--- src/rtl/lsu_mem_adapter.sv ---
// Load/store adapter: maps byte/half/word CPU requests at any byte address onto a
// 32-bit synchronous-read RAM with byte write enables, splitting word-crossing accesses.
module lsu_mem_adapter #(
   parameter int AWIDTH = 14
) (
   input  logic              clk,
   input  logic              rst,
   input  logic              req_valid,
   output logic              req_ready,
   input  logic              req_we,
   input  logic [1:0]        req_size,
   input  logic              req_unsigned,
   input  logic [31:0]       req_addr,
   input  logic [31:0]       req_wdata,
   output logic              rsp_valid,
   output logic [31:0]       rsp_rdata,
   output logic [AWIDTH-1:0] mem_addr,
   output logic [31:0]       mem_d,
   output logic [3:0]        mem_wbe,
   input  logic [31:0]       mem_q
);

   typedef enum logic [1:0] {
      ST_IDLE = 2'd0,
      ST_LO   = 2'd1,
      ST_HI   = 2'd2
   } state_e;

   // Byte lanes touched by a request of this size, before the offset shift.
   function automatic logic [3:0] size_mask(input logic [1:0] size);
      case (size)
         2'b00:   return 4'b0001;
         2'b01:   return 4'b0011;
         default: return 4'b1111;
      endcase
   endfunction

   function automatic logic is_split(input logic [1:0] size, input logic [1:0] off);
      case (size)
         2'b00:   return 1'b0;
         2'b01:   return (off == 2'd3);
         default: return (off != 2'd0);
      endcase
   endfunction

   // Lane mask for access A (hi = 0) or access B (hi = 1).
   function automatic logic [3:0] lane_mask(input logic [1:0] size, input logic [1:0] off,
                                            input logic hi);
      logic [7:0] m;
      m = {4'b0000, size_mask(size)} << off;
      return hi ? m[7:4] : m[3:0];
   endfunction

   function automatic logic [31:0] lane_data(input logic [31:0] wdata, input logic [1:0] off,
                                             input logic hi);
      logic [63:0] d;
      d = {32'h0, wdata} << {off, 3'b000};
      return hi ? d[63:32] : d[31:0];
   endfunction

   // pair = {word B, word A}; right-justify the addressed bytes and extend.
   function automatic logic [31:0] format_load(input logic [63:0] pair, input logic [1:0] size,
                                               input logic [1:0] off, input logic uns);
      logic [31:0] sh;
      logic [31:0] r;
      sh = 32'(pair >> {off, 3'b000});
      case (size)
         2'b00:   r = {{24{~uns & sh[7]}}, sh[7:0]};
         2'b01:   r = {{16{~uns & sh[15]}}, sh[15:0]};
         default: r = sh;
      endcase
      return r;
   endfunction

   state_e              state_q, state_d;
   logic                we_q, we_d;
   logic [1:0]          size_q, size_d;
   logic                uns_q, uns_d;
   logic [1:0]          off_q, off_d;
   logic [AWIDTH-1:0]   waddr_q, waddr_d;
   logic [31:0]         wdata_q, wdata_d;
   logic [31:0]         lo_q, lo_d;
   logic                rsp_valid_q, rsp_valid_d;
   logic [31:0]         rsp_rdata_q, rsp_rdata_d;

   logic                accept;
   logic                split_q;
   logic                issue_b;
   logic                unused_addr_bits;

   assign unused_addr_bits = ^req_addr[31:AWIDTH+2];

   assign req_ready = rst && (state_q == ST_IDLE);
   assign accept    = req_valid && req_ready;
   assign split_q   = is_split(size_q, off_q);
   assign issue_b   = (state_q == ST_LO) && split_q;

   assign rsp_valid = rsp_valid_q;
   assign rsp_rdata = rsp_rdata_q;

   // RAM pins: access A straight from the request, access B from the latched fields.
   always_comb begin
      // NOTE: every signal driven here gets a default first, so no path leaves it unassigned and infers a latch.
      mem_addr = req_addr[AWIDTH+1:2];
      mem_wbe  = 4'b0000;
      mem_d    = 32'h0;
      if (accept) begin
         if (req_we) begin
            mem_wbe = lane_mask(req_size, req_addr[1:0], 1'b0);
            mem_d   = lane_data(req_wdata, req_addr[1:0], 1'b0);
         end
      end else if (issue_b) begin
         mem_addr = waddr_q + AWIDTH'(1);
         if (we_q) begin
            mem_wbe = lane_mask(size_q, off_q, 1'b1);
            mem_d   = lane_data(wdata_q, off_q, 1'b1);
         end
      end
   end

   always_comb begin
      state_d     = state_q;
      we_d        = we_q;
      size_d      = size_q;
      uns_d       = uns_q;
      off_d       = off_q;
      waddr_d     = waddr_q;
      wdata_d     = wdata_q;
      lo_d        = lo_q;
      rsp_valid_d = 1'b0;
      rsp_rdata_d = rsp_rdata_q;
      case (state_q)
         ST_IDLE: begin
            if (accept) begin
               we_d    = req_we;
               size_d  = req_size;
               uns_d   = req_unsigned;
               off_d   = req_addr[1:0];
               waddr_d = req_addr[AWIDTH+1:2];
               wdata_d = req_wdata;
               state_d = ST_LO;
            end
         end
         ST_LO: begin
            if (split_q) begin
               lo_d    = mem_q;
               state_d = ST_HI;
            end else begin
               rsp_valid_d = 1'b1;
               rsp_rdata_d = we_q ? 32'h0 : format_load({32'h0, mem_q}, size_q, off_q, uns_q);
               state_d     = ST_IDLE;
            end
         end
         ST_HI: begin
            rsp_valid_d = 1'b1;
            rsp_rdata_d = we_q ? 32'h0 : format_load({mem_q, lo_q}, size_q, off_q, uns_q);
            state_d     = ST_IDLE;
         end
         default: state_d = ST_IDLE;
      endcase
   end

   always_ff @(posedge clk or negedge rst) begin
      if (!rst) begin
         state_q     <= ST_IDLE;
         we_q        <= 1'b0;
         size_q      <= 2'b00;
         uns_q       <= 1'b0;
         off_q       <= 2'b00;
         waddr_q     <= '0;
         wdata_q     <= 32'h0;
         lo_q        <= 32'h0;
         rsp_valid_q <= 1'b0;
         rsp_rdata_q <= 32'h0;
      end else begin
         // NOTE: non-blocking assignments, so every flop updates from pre-edge values.
         state_q     <= state_d;
         we_q        <= we_d;
         size_q      <= size_d;
         uns_q       <= uns_d;
         off_q       <= off_d;
         waddr_q     <= waddr_d;
         wdata_q     <= wdata_d;
         lo_q        <= lo_d;
         rsp_valid_q <= rsp_valid_d;
         rsp_rdata_q <= rsp_rdata_d;
      end
   end

endmodule

--- config.mk ---
export PLATFORM = asap7
export DESIGN_NAME = lsu_mem_adapter
export DESIGN_NICKNAME = d
export VERILOG_FILES = /design/src/rtl/lsu_mem_adapter.sv
export SDC_FILE = /design/constraint.sdc
export NUM_CORES = 1
export LEC_CHECK = 0
export ABC_AREA = 0
export BUFFER_PORTS_ARGS = -buffer_cell BUFx4_ASAP7_75t_R
export CAP_MARGIN = 15
export CORE_UTILIZATION = 51
export CORNER = TC
export CTS_CLUSTER_DIAMETER = 15
export CTS_CLUSTER_SIZE = 14
export DETAILED_ROUTE_END_ITERATION = 6
export HOLD_SLACK_MARGIN = 2.0
export PLACE_DENSITY = 0.79
export SLEW_MARGIN = 20
export SYNTH_ARGS = -nofsm -noshare
export SYNTH_HDL_FRONTEND = slang
export SYNTH_SLANG_ARGS = --single-unit
export TNS_END_PERCENT = 1
--- constraint.sdc ---
# times in ps, capacitances in fF
create_clock -name clk -period 370 [get_ports clk]
set_clock_uncertainty 10 [all_clocks]
set_input_delay 74 -clock clk [delete_from_list [all_inputs] [get_ports clk]]
set_output_delay 74 -clock clk [all_outputs]
set_load 0.5 [all_outputs]
# After elaboration in Yosys (flattened, before gate mapping)

Cells that the tools add are included.

Word-level logic and storage cells: 69
Input bits: 103
Output and inout bits: 84
Register bits after elaboration: 119

Equality and inequality tests: 7
Muxes and demuxes: 29
Shifts and indexed selects: 6
Bitwise operators: 5
Add/subtract/negate cells: 1
Reductions and logical operators: 11

Operators with widths:

| kind                    | count |
|---|---|
| $mux W32                | 7 |
| $pmux W32 S2            | 3 |
| $shl A32 B5 Y64         | 1 |
| $shr A64 B5 Y32         | 1 |
| $mux W4                 | 9 |
| $shl A32 B5 Y32         | 1 |
| $shr A32 B5 Y32         | 1 |
| $mux W14                | 2 |
| $pmux W4 S2             | 2 |
| $add A14 B1 Y14 const B | 1 |
| $shl A4 B2 Y8           | 1 |
| $eq A2 B1 Y1 const B    | 3 |
| $logic_not A2 Y1        | 3 |
| $reduce_and A2 Y1       | 3 |
| $and A1 B1 Y1           | 4 |
| $eq A2 B2 Y1 const B    | 2 |
| $mux W2                 | 2 |
| $ne A2 B2 Y1 const B    | 2 |
| $pmux W1 S2             | 2 |
| $pmux W2 S2             | 1 |
| $reduce_bool A2 Y1      | 2 |
| $shl A4 B2 Y4           | 1 |
| $logic_and A1 B1 Y1     | 3 |
| $mux W1                 | 1 |
| $not A1 Y1              | 1 |

# Logic depth before layout (Yosys ltp)

Gate-level depths: netlist of run 1.

Depth after elaboration: 9
Gate-level depth with buffers: 9
Mapped depth without buffers: 7

# Worst setup path before layout of run 1

No wires, ideal clock.

Path type: register to output
From: reg waddr_q[0]
To: out mem_addr[13]
Required time: 286.0 ps
Setup slack: -32.6 ps
Data arrival time: 318.6 ps
Buffers on the path: 0
Stages on the path, launching flop included: 7
Cells stage by stage: DFFASRHQNx1 > OR5x1 > OR5x1 > OR3x1 > OR2x2 > XOR2x2 > AO21x2

Longest elaborated chain between the ends: 3

RTL lines:

| item                     | RTL line | text |
|---|---|---|
| start: declaration       | 80       | `logic [AWIDTH-1:0] waddr_q, waddr_d;` |
| start signal: assignment | 182      | `waddr_q <= waddr_d;` |
| $add A14 B1 Y14          | 113      | `mem_addr = waddr_q + AWIDTH'(1);` |
| $mux W14                 | 112      | `end else if (issue_b) begin` |
| $mux W14                 | 107      | `if (accept) begin` |
| end: declaration         | 17       | `output logic [AWIDTH-1:0] mem_addr,` |

Every way passes these cells.

# Final worst setup path of run 1

From: reg waddr_q[4]
To: out mem_addr[13]

The elaborated chain is that of the path after synthesis.

==> reports/results.ini, run 1 <==
[run_status]
status=complete, but fails checks
violations=setup timing

[cells_and_area]
utilization=0.642
layout.nets=1317
layout-drive-gt1-share=0.348
area_growth_pct=23.4
antennaDiodeCount=0
instances_no_fill=1328
fill_cells=1282

[worst_setup_path]
cp_max_fo=2
cpMostUsedCell=OR5x1
critPathArrivalTime_ps=373
worst_path_largest_cell_delay_ps=65
cp_num_cells=7
cp_slowest_cell=DFFASRHQNx1
critical_path_class=reg -> out
reg2reg_depth=9
end_kind=output pin
critPathTopFamily=simple AND/OR/NAND/NOR gates
path_buf_inv=1
worstSetupStartpointType=register
cp.required_ps=286
crit_chain=OR5x1 -> OR5x1 -> OR3x1 -> OR2x2 -> XOR2x2 -> AO21x2 -> BUFx6f

[floorplanning]
dieHeight_um=17.1
row_count=55
die_area_um2=293
io_pins=187
die_x_um=17.1
core_area_um2=224
start_util=0.520

[timing]
setup_tns_ps=-2484
min_period_ps=457
slew_violations=0
rsz0062_at_grt=yes
fmax_mhz=2190
slew_headroom=0.269
setup_viol=41
finalHoldViolCount=0
fin_crit_sh=1.24
setup_slack_ps=-87.0
tightest_slew_ps=234

[clocking]
cts_buffers=9
tritoncts=built
cts_htree_levels=3
root_buffer=BUFx4
cts_hold_buf=0
path_clk_slew_ps=34
clock_latency_ps=68
clock-sinks=111
clockBufferDepth=2

[placed_design]
place_inst=1311
dpl.hpwl_mm=2.09
routabilityCongestion=0.594
pre_cts_ws_ps=-29.9
portBuffers=170

[worst_hold_path]
min_path_cells=2
worstHoldPathType=in -> reg

[yosys]
synth_cell_types=32
synth.most_common_cell=AO21x1
synth_seq_cells=111
syn_avg_cell_area_um2=0.122
synth_top_cell_area_share=0.361
async_reset_ff_frac=1.00
postSynthCellCount=951
synth_area_leaders=DFFASRHQNx1, AO21x1, AND2x2
synth_top_area_cell=DFFASRHQNx1
synth_ff_type=DFFASRHQNx1
synth-seq-area-share=0.361
netlist_area_um2=116
yosys-top-cells-count=AO21x1, DFFASRHQNx1, AND2x2
ys_warn_count=1

[global_routing]
grt_overflow=0
grt_pass1_wl_mm=4.56
grt_pass1_vias=8888
grtUsageTotal=0.118
grt_max_degree=77

[drt]
first_pass_iters=4
drc=0
drt_iter0_drc=337
detail-route-antenna-nets=0
wirelength_mm=2.86
vias=9927
drt-vias-per-instance=7.48
post_drt_wl_per_cell_um=2.15

[flow_run]
cap_violations=0

[power]
p_leak_uw=0.112
p_per_area_nw_per_um2=11500
ir_drop_uv=4440
total_power_uw=1660

[worst reg2reg max path, stage by stage, from the launching register on]
cell and delay (ps):
DFFASRHQNx1 67, BUFx6f 32, BUFx16f 35, NAND2x2 22
OA211x2 38, OA21x2 26, OR4x1 42, BUFx6f 25
AO21x1 29, AO32x1 32
[logic make-up after synthesis]
kind of cell / synth area share
AO/OA/AOI/OAI: 0.337
AND/OR/NAND/NOR: 0.219
buffers and inverters: 0.0795
flip-flops: 0.361
XOR/XNOR: 0.00276
other: 0.000376
[stage by stage]
step | hold slack, ps | area, um^2
2_1_floorplan | 42.8 | 121
3_3_place_gp | 58.0 | 141
3_5_place_dp | 58.3 | 141
4_1_cts | 15.0 | 143
5_1_grt | 11.6 | 144
6_report | 15.8 | 144
[worst paths after layout]
| path | from | to | slack, ps |
|---|---|---|---|
| max in group asynchronous | rst | rsp_rdata[15] | 170 |
| min | req_addr[12] | waddr_q[10] | 16 |
| max | waddr_q[4] | mem_addr[13] | -87 |
| min reg2reg | rsp_rdata[28] | rsp_rdata[28] | 56 |
| max reg2reg | off_q[1] | rsp_rdata[21] | 8 |
| min in group asynchronous | rst | lo_q[4] | 25 |
[cell type report]
type | instances | area [um^2] | share of cell area
inverters | 76 | 3.46 | 0.0240
flip-flops and latches | 111 | 42.1 | 0.293
repair buffers | 220 | 22.8 | 0.159
well taps | 110 | 3.21 | 0.0223
clock buffers | 11 | 1.27 | 0.00883
tie cells | 111 | 4.86 | 0.0338
clock inverters | 4 | 0.685 | 0.00477
multi-input cells | 685 | 65.3 | 0.454
[timing repair]
item,4_1_cts,5_1_grt
setup buffers,1,1
pin swaps,18,5
hold endpoints to repair,0,0
setup endpoints to repair,66,76
resized for setup,20,8
[state kept, by name, summed over array words and instances, names as in the netlist]
register	count
size_q	2
waddr_q	14
rsp_valid	1
wdata_q	24
off_q	2
state_q	2
we_q	1
rsp_rdata	32
uns_q	1
lo_q	32
[per-layer routing]
metal	vias up	track usage	wire length (um)
M4	108	0.0496	437
M7	-	0	0
M5	0	0.0308	99
M3	789	0.221	1320
M2	5303	0.278	997
M6	0	0	0
M1	3727	-	-
[layout by cell type, fill, tap and decap left out, types with 2 or more instances in the layout]
cell | synthesis | final
OA21x2 | 18 | 18
BUFx4f | 2 | 12
BUFx8 | 0 | 2
AND3x1 | 20 | 18
AO21x1 | 236 | 236
AND2x2 | 90 | 90
AO32x1 | 51 | 51
BUFx4 | 0 | 166
DFFASRHQNx1 | 111 | 111
BUFx3 | 6 | 40
BUFx6f | 0 | 8
OA211x2 | 46 | 46
NOR2x1 | 73 | 72
AOI211x1 | 4 | 4
OAI21x1 | 8 | 8
INVx6 | 0 | 3
NAND2x1 | 62 | 61
INVx2 | 3 | 2
AOI21x1 | 13 | 13
INVx1 | 72 | 72
OR2x2 | 21 | 21
OR3x1 | 20 | 19
AO22x1 | 10 | 10
TIEHIx1 | 1 | 111
OR5x1 | 2 | 2
OAI22x1 | 3 | 3
[power by group]
group	leakage (uW)	internal (uW)	switching [uW]
sequential	0.0184	497	74.6
combinational	0.0918	485	404
clock	0.00216	70.7	128
Power figures use the tool's default switching activity.
==> run 2: changes to the inputs <==
--- a/config.mk
+++ b/config.mk
@@ -5,10 +5,11 @@
 export SDC_FILE = /design/constraint.sdc
 export NUM_CORES = 1
 export LEC_CHECK = 0
-export ABC_AREA = 0
+export ABC_AREA = 1
+export ABC_CLOCK_PERIOD_IN_PS = 370
 export BUFFER_PORTS_ARGS = -buffer_cell BUFx4_ASAP7_75t_R
 export CAP_MARGIN = 15
-export CORE_UTILIZATION = 51
+export CORE_UTILIZATION = 52
 export CORNER = TC
 export CTS_CLUSTER_DIAMETER = 15
 export CTS_CLUSTER_SIZE = 14
==> run 2 against run 1 <==
The flow still finishes with violations (setup timing). Maximum frequency grew 8.4%. Via count grew 8.9%. Cell count grew 13%. Die area grew 12%. Power is essentially flat. Critical path depth is the same. Sequential share of layout area shrank 3.4 points. Synthesized cell count grew 17%. Combinational power is essentially flat. Core utilization shrank 0.56 points. Critical path type unchanged. Highest routed layer unchanged.
==> reports/results.ini, run 2 <==
[worst_setup_path]
worst_path_largest_cell_delay_ps=79  ; +14 ps
crit_chain=OA21x2 -> OR2x2 -> NOR2x2 -> BUFx10 -> AND2x2 -> AO21x1 -> BUFx4
critPathArrivalTime_ps=337  ; -36 ps
end_kind=output pin
cp.required_ps=286  ; about the same
critPathTopFamily=flip-flops
critical_path_class=reg -> out
path_buf_inv=2  ; +1
cp_max_fo=29  ; +27
cp_slowest_cell=DFFASRHQNx1
worstSetupStartpointType=register

[drt]
m3_length_mm=1.52  ; +15%
detail-route-antenna-nets=0  ; unchanged
first_pass_iters=4  ; unchanged
wl_m2_mm=1.14  ; +14%
drc=0  ; unchanged
drt_iter0_drc=198  ; -41%
post_drt_wl_per_cell_um=2.13  ; -1.1%
wl_m4_um=479  ; +9.6%
drt-vias-per-instance=7.20  ; -3.7%
vias=10815  ; +8.9%
wirelength_mm=3.20  ; +12%

[global_routing]
grt_max_degree=84  ; +9.1%
grtUsageTotal=0.118  ; +0.000671
grt_pass1_wl_mm=5.00  ; +9.8%
grt_pass1_vias=9849  ; +11%
grt_overflow=0  ; unchanged

[placed_design]
portBuffers=170  ; unchanged
dpl.hpwl_mm=2.30  ; +10%
place_area_um2=159  ; +13%
routabilityCongestion=0.583  ; -1.9%
pre_cts_ws_ps=-11.3  ; +18.6 ps

[yosys]
ys_warn_count=1  ; unchanged
synth_compound_area_frac=0.293  ; -0.0442
syn_avg_cell_area_um2=0.120  ; -1.6%
synth.most_common_cell=NOR2x1
netlist_area_um2=134  ; +15%
postSynthCellCount=1114  ; +17%
synth_seq_cells=111  ; unchanged
yosys-top-cells-count=NOR2x1, AO21x1, OAI21x1
synth_fa_ha_area_frac=0  ; unchanged
synth_comb_area_leader=simple AND/OR/NAND/NOR gates
synth_top_area_cell=DFFASRHQNx1
synth_cell_types=32  ; unchanged
synth-seq-area-share=0.313  ; -0.0480
synth_xor_area_frac=0.00836  ; +0.00561
synth_area_leaders=DFFASRHQNx1, OAI21x1, NOR2x1
synth_ff_type=DFFASRHQNx1
async_reset_ff_frac=1.00  ; unchanged
synth_top_cell_area_share=0.313  ; -0.0480
synthSimpleGateAreaFrac=0.305  ; +0.0866

[run_status]
status=complete, but fails checks
violations=setup timing

[floorplanning]
dieHeight_um=18.1  ; +5.6%
io_pins=187  ; unchanged
core_area_um2=255  ; +14%
start_util=0.525  ; +0.00506
row_count=59  ; +7.3%
die_x_um=18.1  ; +5.6%
die_area_um2=326  ; +12%

[cells_and_area]
ff_latch_area_um2=42.1  ; unchanged
area_growth_pct=21.2
antennaDiodeCount=0  ; unchanged
multiInputGateArea_um2=81.9  ; +26%
layout.nets=1483  ; +13%
fill_cells=1420  ; +11%
fin_area_um2=163  ; +13%
final_cell_mix=BUFx4, NOR2x1, AO21x1, OAI21x1
layout-drive-gt1-share=0.282  ; -0.0665
layout_commonest_cell=BUFx4

[flow_run]
cap_violations=0  ; unchanged

[clocking]
path_clk_slew_ps=37  ; +2 ps
cts_buffers=9  ; unchanged
clockBufferDepth=2  ; unchanged
clock_latency_ps=69  ; about the same
root_buffer=BUFx4
clock-sinks=111  ; unchanged
tritoncts=built
cts_htree_levels=3  ; unchanged

[power]
internal_power_uw=970  ; -7.8%
total_power_uw=1660  ; about the same
switching_share=0.415  ; +0.0496
p_comb_frac=0.538  ; +0.002
p_per_area_nw_per_um2=10200  ; -12%
power.net_switching_uw=688  ; +14%
seq_power_share=0.347  ; +0.002
ir_drop_uv=4910  ; +10%
p_leak_uw=0.129  ; +15%
clockPowerShare=0.115  ; -0.005

[timing]
slew_violations=0  ; unchanged
setup_slack_ps=-51.4  ; +35.6 ps
fin_crit_sh=1.14  ; -0.0962
setup_viol=50  ; +22%
finalHoldViolCount=0  ; unchanged
fmax_mhz=2370  ; +8.4%
rsz0062_at_grt=yes
min_period_ps=421  ; -35.6 ps
tightest_slew_ps=162  ; -72.0 ps
slew_headroom=0.494  ; +0.225

[worst_hold_path]
worstHoldPathType=in -> reg

[run 2: cell count changes in the layout (fill, tap and decap cells not counted), sizes merged, moves of 16 or more]
cell	delta
OAI21	+127
NOR2	+100
AO21	-77
AO32	-51
NAND2	+49
OA211	-37
NAND3	+16
[run 2: cells by family after synthesis]
group | Yosys count
other cells | 1
simple gates | 449
buf+inv | 172
flops | 111
compound gates | 374
xor+xnor | 7
[run 2: stage by stage]
stage                     utilization  hold WS (ps)  TNS, ps  instances
after floorplan                     -          42.8        0       1224
after global placement          0.621          47.7    -41.1       1476
after detailed placement        0.621          48.7    -59.5       1476
after CTS                       0.634          14.9    -1984       1500
after global routing            0.637          10.9    -2521       1503
final                           0.637          15.0    -1897       1503
[run 2: path summary, 6_finish.rpt]
check / startpoint / to / slack [ps] / cells past startpoint
setup / recovery: off_q[1] / mem_addr[0] / -51 / 7
max in group asynchronous: rst / rsp_rdata[7] / 183 / 3
min in group asynchronous: rst / lo_q[30] / 36 / 2
setup reg to reg: off_q[1] / rsp_rdata[18] / 14 / 9
hold / removal: req_addr[2] / waddr_q[0] / 15 / 2
hold reg to reg: rsp_rdata[0] / rsp_rdata[0] / 47 / 1
[run 2: layout make-up]
cell class,count,area share
Multi-Input combinational cell,831,0.504
Sequential cell,111,0.259
Timing Repair Buffer,227,0.151
Tie cell,111,0.0298
Inverter,89,0.0249
Tap cell,118,0.0212
Clock buffer,11,0.00717
Clock inverter,5,0.00314
[run 2: repair_timing]
action,4_1_cts,5_1_grt
endpoints found under the setup margin,56,50
hold buffers,0,0
pin swaps,4,1
cloned,1,1
setup buffers,7,2
gates resized for setup,22,4
[run 2: power groups by stage]
stage | clock [uW] | sequential [uW] | combinational [uW]
2_1_floorplan | 0 | 577 | 677
3_3_place_gp | 0 | 584 | 862
3_5_place_dp | 0 | 586 | 871
4_1_cts | 193 | 575 | 882
5_1_grt | 204 | 583 | 935
6_report | 191 | 575 | 892
[run 2: layer usage]
| layer | vias to the layer above | part of all wire | track usage |
|---|---|---|---|
| M1 | 4088 | - | - |
| M2 | 5841 | 0.36 | 0.282 |
| M3 | 805 | 0.48 | 0.230 |
| M4 | 81 | 0.15 | 0.0466 |
| M5 | 0 | 0.018 | 0.0210 |
| M6 | 0 | 0 | 0 |
| M7 | - | 0 | 0 |
==> run 3: changes to the inputs <==
--- a/config.mk
+++ b/config.mk
@@ -16,6 +16,7 @@
 export DETAILED_ROUTE_END_ITERATION = 6
 export HOLD_SLACK_MARGIN = 2.0
 export PLACE_DENSITY = 0.79
+export RECOVER_POWER = 100
 export SLEW_MARGIN = 20
 export SYNTH_ARGS = -nofsm -noshare
 export SYNTH_HDL_FRONTEND = slang
==> run 3 against run 2 <==
Die area stayed put. The flow finishes with violations (slew limit, setup timing). Clock-buffer cell count unchanged. Sequential cell count unchanged. Via count decreased by 0.11%. Core utilization down 0.18 points. Worst hold slack hardly changed. Highest routed layer unchanged. Critical path type unchanged. Design area fell by 0.29%. Power down 0.11%.
==> reports/results.ini, run 3 (synthesized netlist as in run 2, its figures left out) <==
[run_status]
status=complete, but fails checks
violations=slew limit, setup timing

[cells_and_area]
layout_commonest_cell=BUFx4
layout.nets=1483  ; unchanged
layout-drive-gt1-share=0.280  ; -0.00144
area_growth_pct=20.8
fill_cells=1432  ; +0.85%
antennaDiodeCount=0  ; unchanged
instances_no_fill=1503  ; unchanged
final_cell_mix=BUFx4, NOR2x1, AO21x1, OAI21x1

[drt]
detail-route-antenna-nets=0  ; unchanged
drt_iter0_drc=204  ; +3.0%
wirelength_mm=3.20  ; about the same
drc=0  ; unchanged
drt-vias-per-instance=7.19  ; -0.11%
vias=10803  ; -0.11%
post_drt_wl_per_cell_um=2.13  ; about the same
first_pass_iters=4  ; unchanged

[worst_setup_path]
reg2reg_depth=8  ; -1
r2r_slack_ps=-12  ; -26 ps
crit_chain=OA21x2 -> OR2x2 -> NOR2x2 -> BUFx10 -> AND2x2 -> AO21x1 -> BUFx4
worstSetupStartpointType=register
critical_path_class=reg -> out
path_buf_inv=2  ; unchanged
cp_max_fo=29  ; unchanged
end_kind=output pin
critPathTopFamily=flip-flops
worst_path_largest_cell_delay_ps=80  ; about the same
r2r_end=rsp_rdata[2]
cp_slowest_cell=DFFASRHQNx1
r2r-start=off_q[1]
critPathArrivalTime_ps=337  ; about the same
cp.required_ps=286  ; about the same

[clocking]
cts_hold_buf=0  ; unchanged
clock_latency_ps=69  ; about the same
cts_buffers=9  ; unchanged
tritoncts=built
path_clk_slew_ps=37  ; about the same
root_buffer=BUFx4
clock-sinks=111  ; unchanged
cts_htree_levels=3  ; unchanged
clockBufferDepth=2  ; unchanged

[floorplanning]
row_count=59  ; unchanged
die_area_um2=326  ; unchanged
io_pins=187  ; unchanged
die_x_um=18.1  ; unchanged
dieHeight_um=18.1  ; unchanged
core_area_um2=255  ; unchanged
start_util=0.525  ; unchanged

[timing]
min_period_ps=421  ; -0.260 ps
finalHoldViolCount=0  ; unchanged
tightest_slew_ps=326  ; +164 ps
fmax_mhz=2370  ; about the same
setup_viol=52  ; +4.0%
setup_tns_ps=-1927  ; -29.8 ps
slew_headroom=-0.0178  ; -0.512
slew_violations=37  ; +37
rsz0062_at_grt=yes
setup_slack_ps=-51.2  ; +0.260 ps
holdWs_ps=15.1  ; +0.0275 ps
fin_crit_sh=1.14  ; about the same

[worst_hold_path]
worstHoldPathType=in -> reg
min_to=waddr_q[0]
min_path_cells=2  ; unchanged
hold_start=req_addr[2]

[global_routing]
grtUsageTotal=0.118  ; unchanged
grt_max_degree=84  ; unchanged
grt_pass1_vias=9849  ; unchanged
m2_usage=0.282  ; unchanged
grt_pass1_wl_mm=5.00  ; unchanged
grt_overflow=0  ; unchanged
use_m3=0.230  ; unchanged
grt_use_m4=0.0466  ; unchanged
busiest_layer=M2

[power]
ir_drop_uv=4910  ; about the same
p_per_area_nw_per_um2=10200  ; +0.17%
p_leak_uw=0.128  ; -0.94%

[flow_run]
cap_violations=0  ; unchanged

[placed_design]
place_inst=1476  ; unchanged
portBuffers=170  ; unchanged
dpl.hpwl_mm=2.30  ; unchanged
routabilityCongestion=0.583  ; unchanged

-- run 3: power by group --
group	internal, uW	switching, uW	leakage (uW)
sequential	481	94.6	0.0184
combinational	423	466	0.107
clock	64.5	127	0.00202
total	969	688	0.128
-- run 3: routing by layer --
layer	vias up	wire length, um
M1	4088	-
M2	5842	1140
M3	799	1530
M4	74	473
M5	0	54
M6	0	0
M7	-	0
-- run 3: worst max-delay path by stage --
| stage | from | endpoint | slack [ps] | depth (start not counted) |
|---|---|---|---|---|
| floorplan | rst | mem_d[0] | 25 | 7 |
| global placement | off_q[1] | rsp_rdata[14] | -8 | 8 |
| detailed placement | off_q[1] | rsp_rdata[14] | -11 | 8 |
| CTS | off_q[1] | mem_addr[0] | -52 | 8 |
| global route | off_q[1] | mem_addr[0] | -65 | 8 |
| finish | off_q[1] | mem_addr[0] | -51 | 7 |
-- run 3: worst reg2reg max path, delay by kind of cell, from the launching register on --
family | cells | stage delay, ps
buffers and inverters | 3 | 150
DFF | 1 | 81
and+or+nand+nor | 3 | 67
AOI/OAI and AO/OA | 2 | 54
-- run 3: area by class of cell --
cell class / instances / area, um^2 / share of cell area
clock buffers: 11 / 1.17 / 0.00719
inverters: 89 / 4.02 / 0.0248
multi-input cells: 831 / 81.9 / 0.505
well taps: 118 / 3.44 / 0.0212
clock inverters: 5 / 0.510 / 0.00315
repair buffers: 227 / 24.2 / 0.149
flip-flops and latches: 111 / 42.1 / 0.259
tie cells: 111 / 4.86 / 0.0299
-- run 3: repair_timing --
action / CTS / global route
gates cloned: 1 / 1
pin swaps: 4 / 1
resized for setup: 22 / 4
setup endpoints to repair: 56 / 50
setup buffers: 7 / 2
-- run 3: per-stage QoR --
| stage | util | total power, uW | setup WS (ps) | area [um^2] |
|---|---|---|---|---|
| 2_1_floorplan | - | 1250 | 24.5 | 139 |
| 3_3_place_gp | 0.621 | 1450 | -8.49 | 159 |
| 3_5_place_dp | 0.621 | 1460 | -11.3 | 159 |
| 4_1_cts | 0.634 | 1650 | -51.8 | 162 |
| 5_1_grt | 0.635 | 1720 | -64.6 | 162 |
| 6_report | 0.635 | 1660 | -51.2 | 162 |
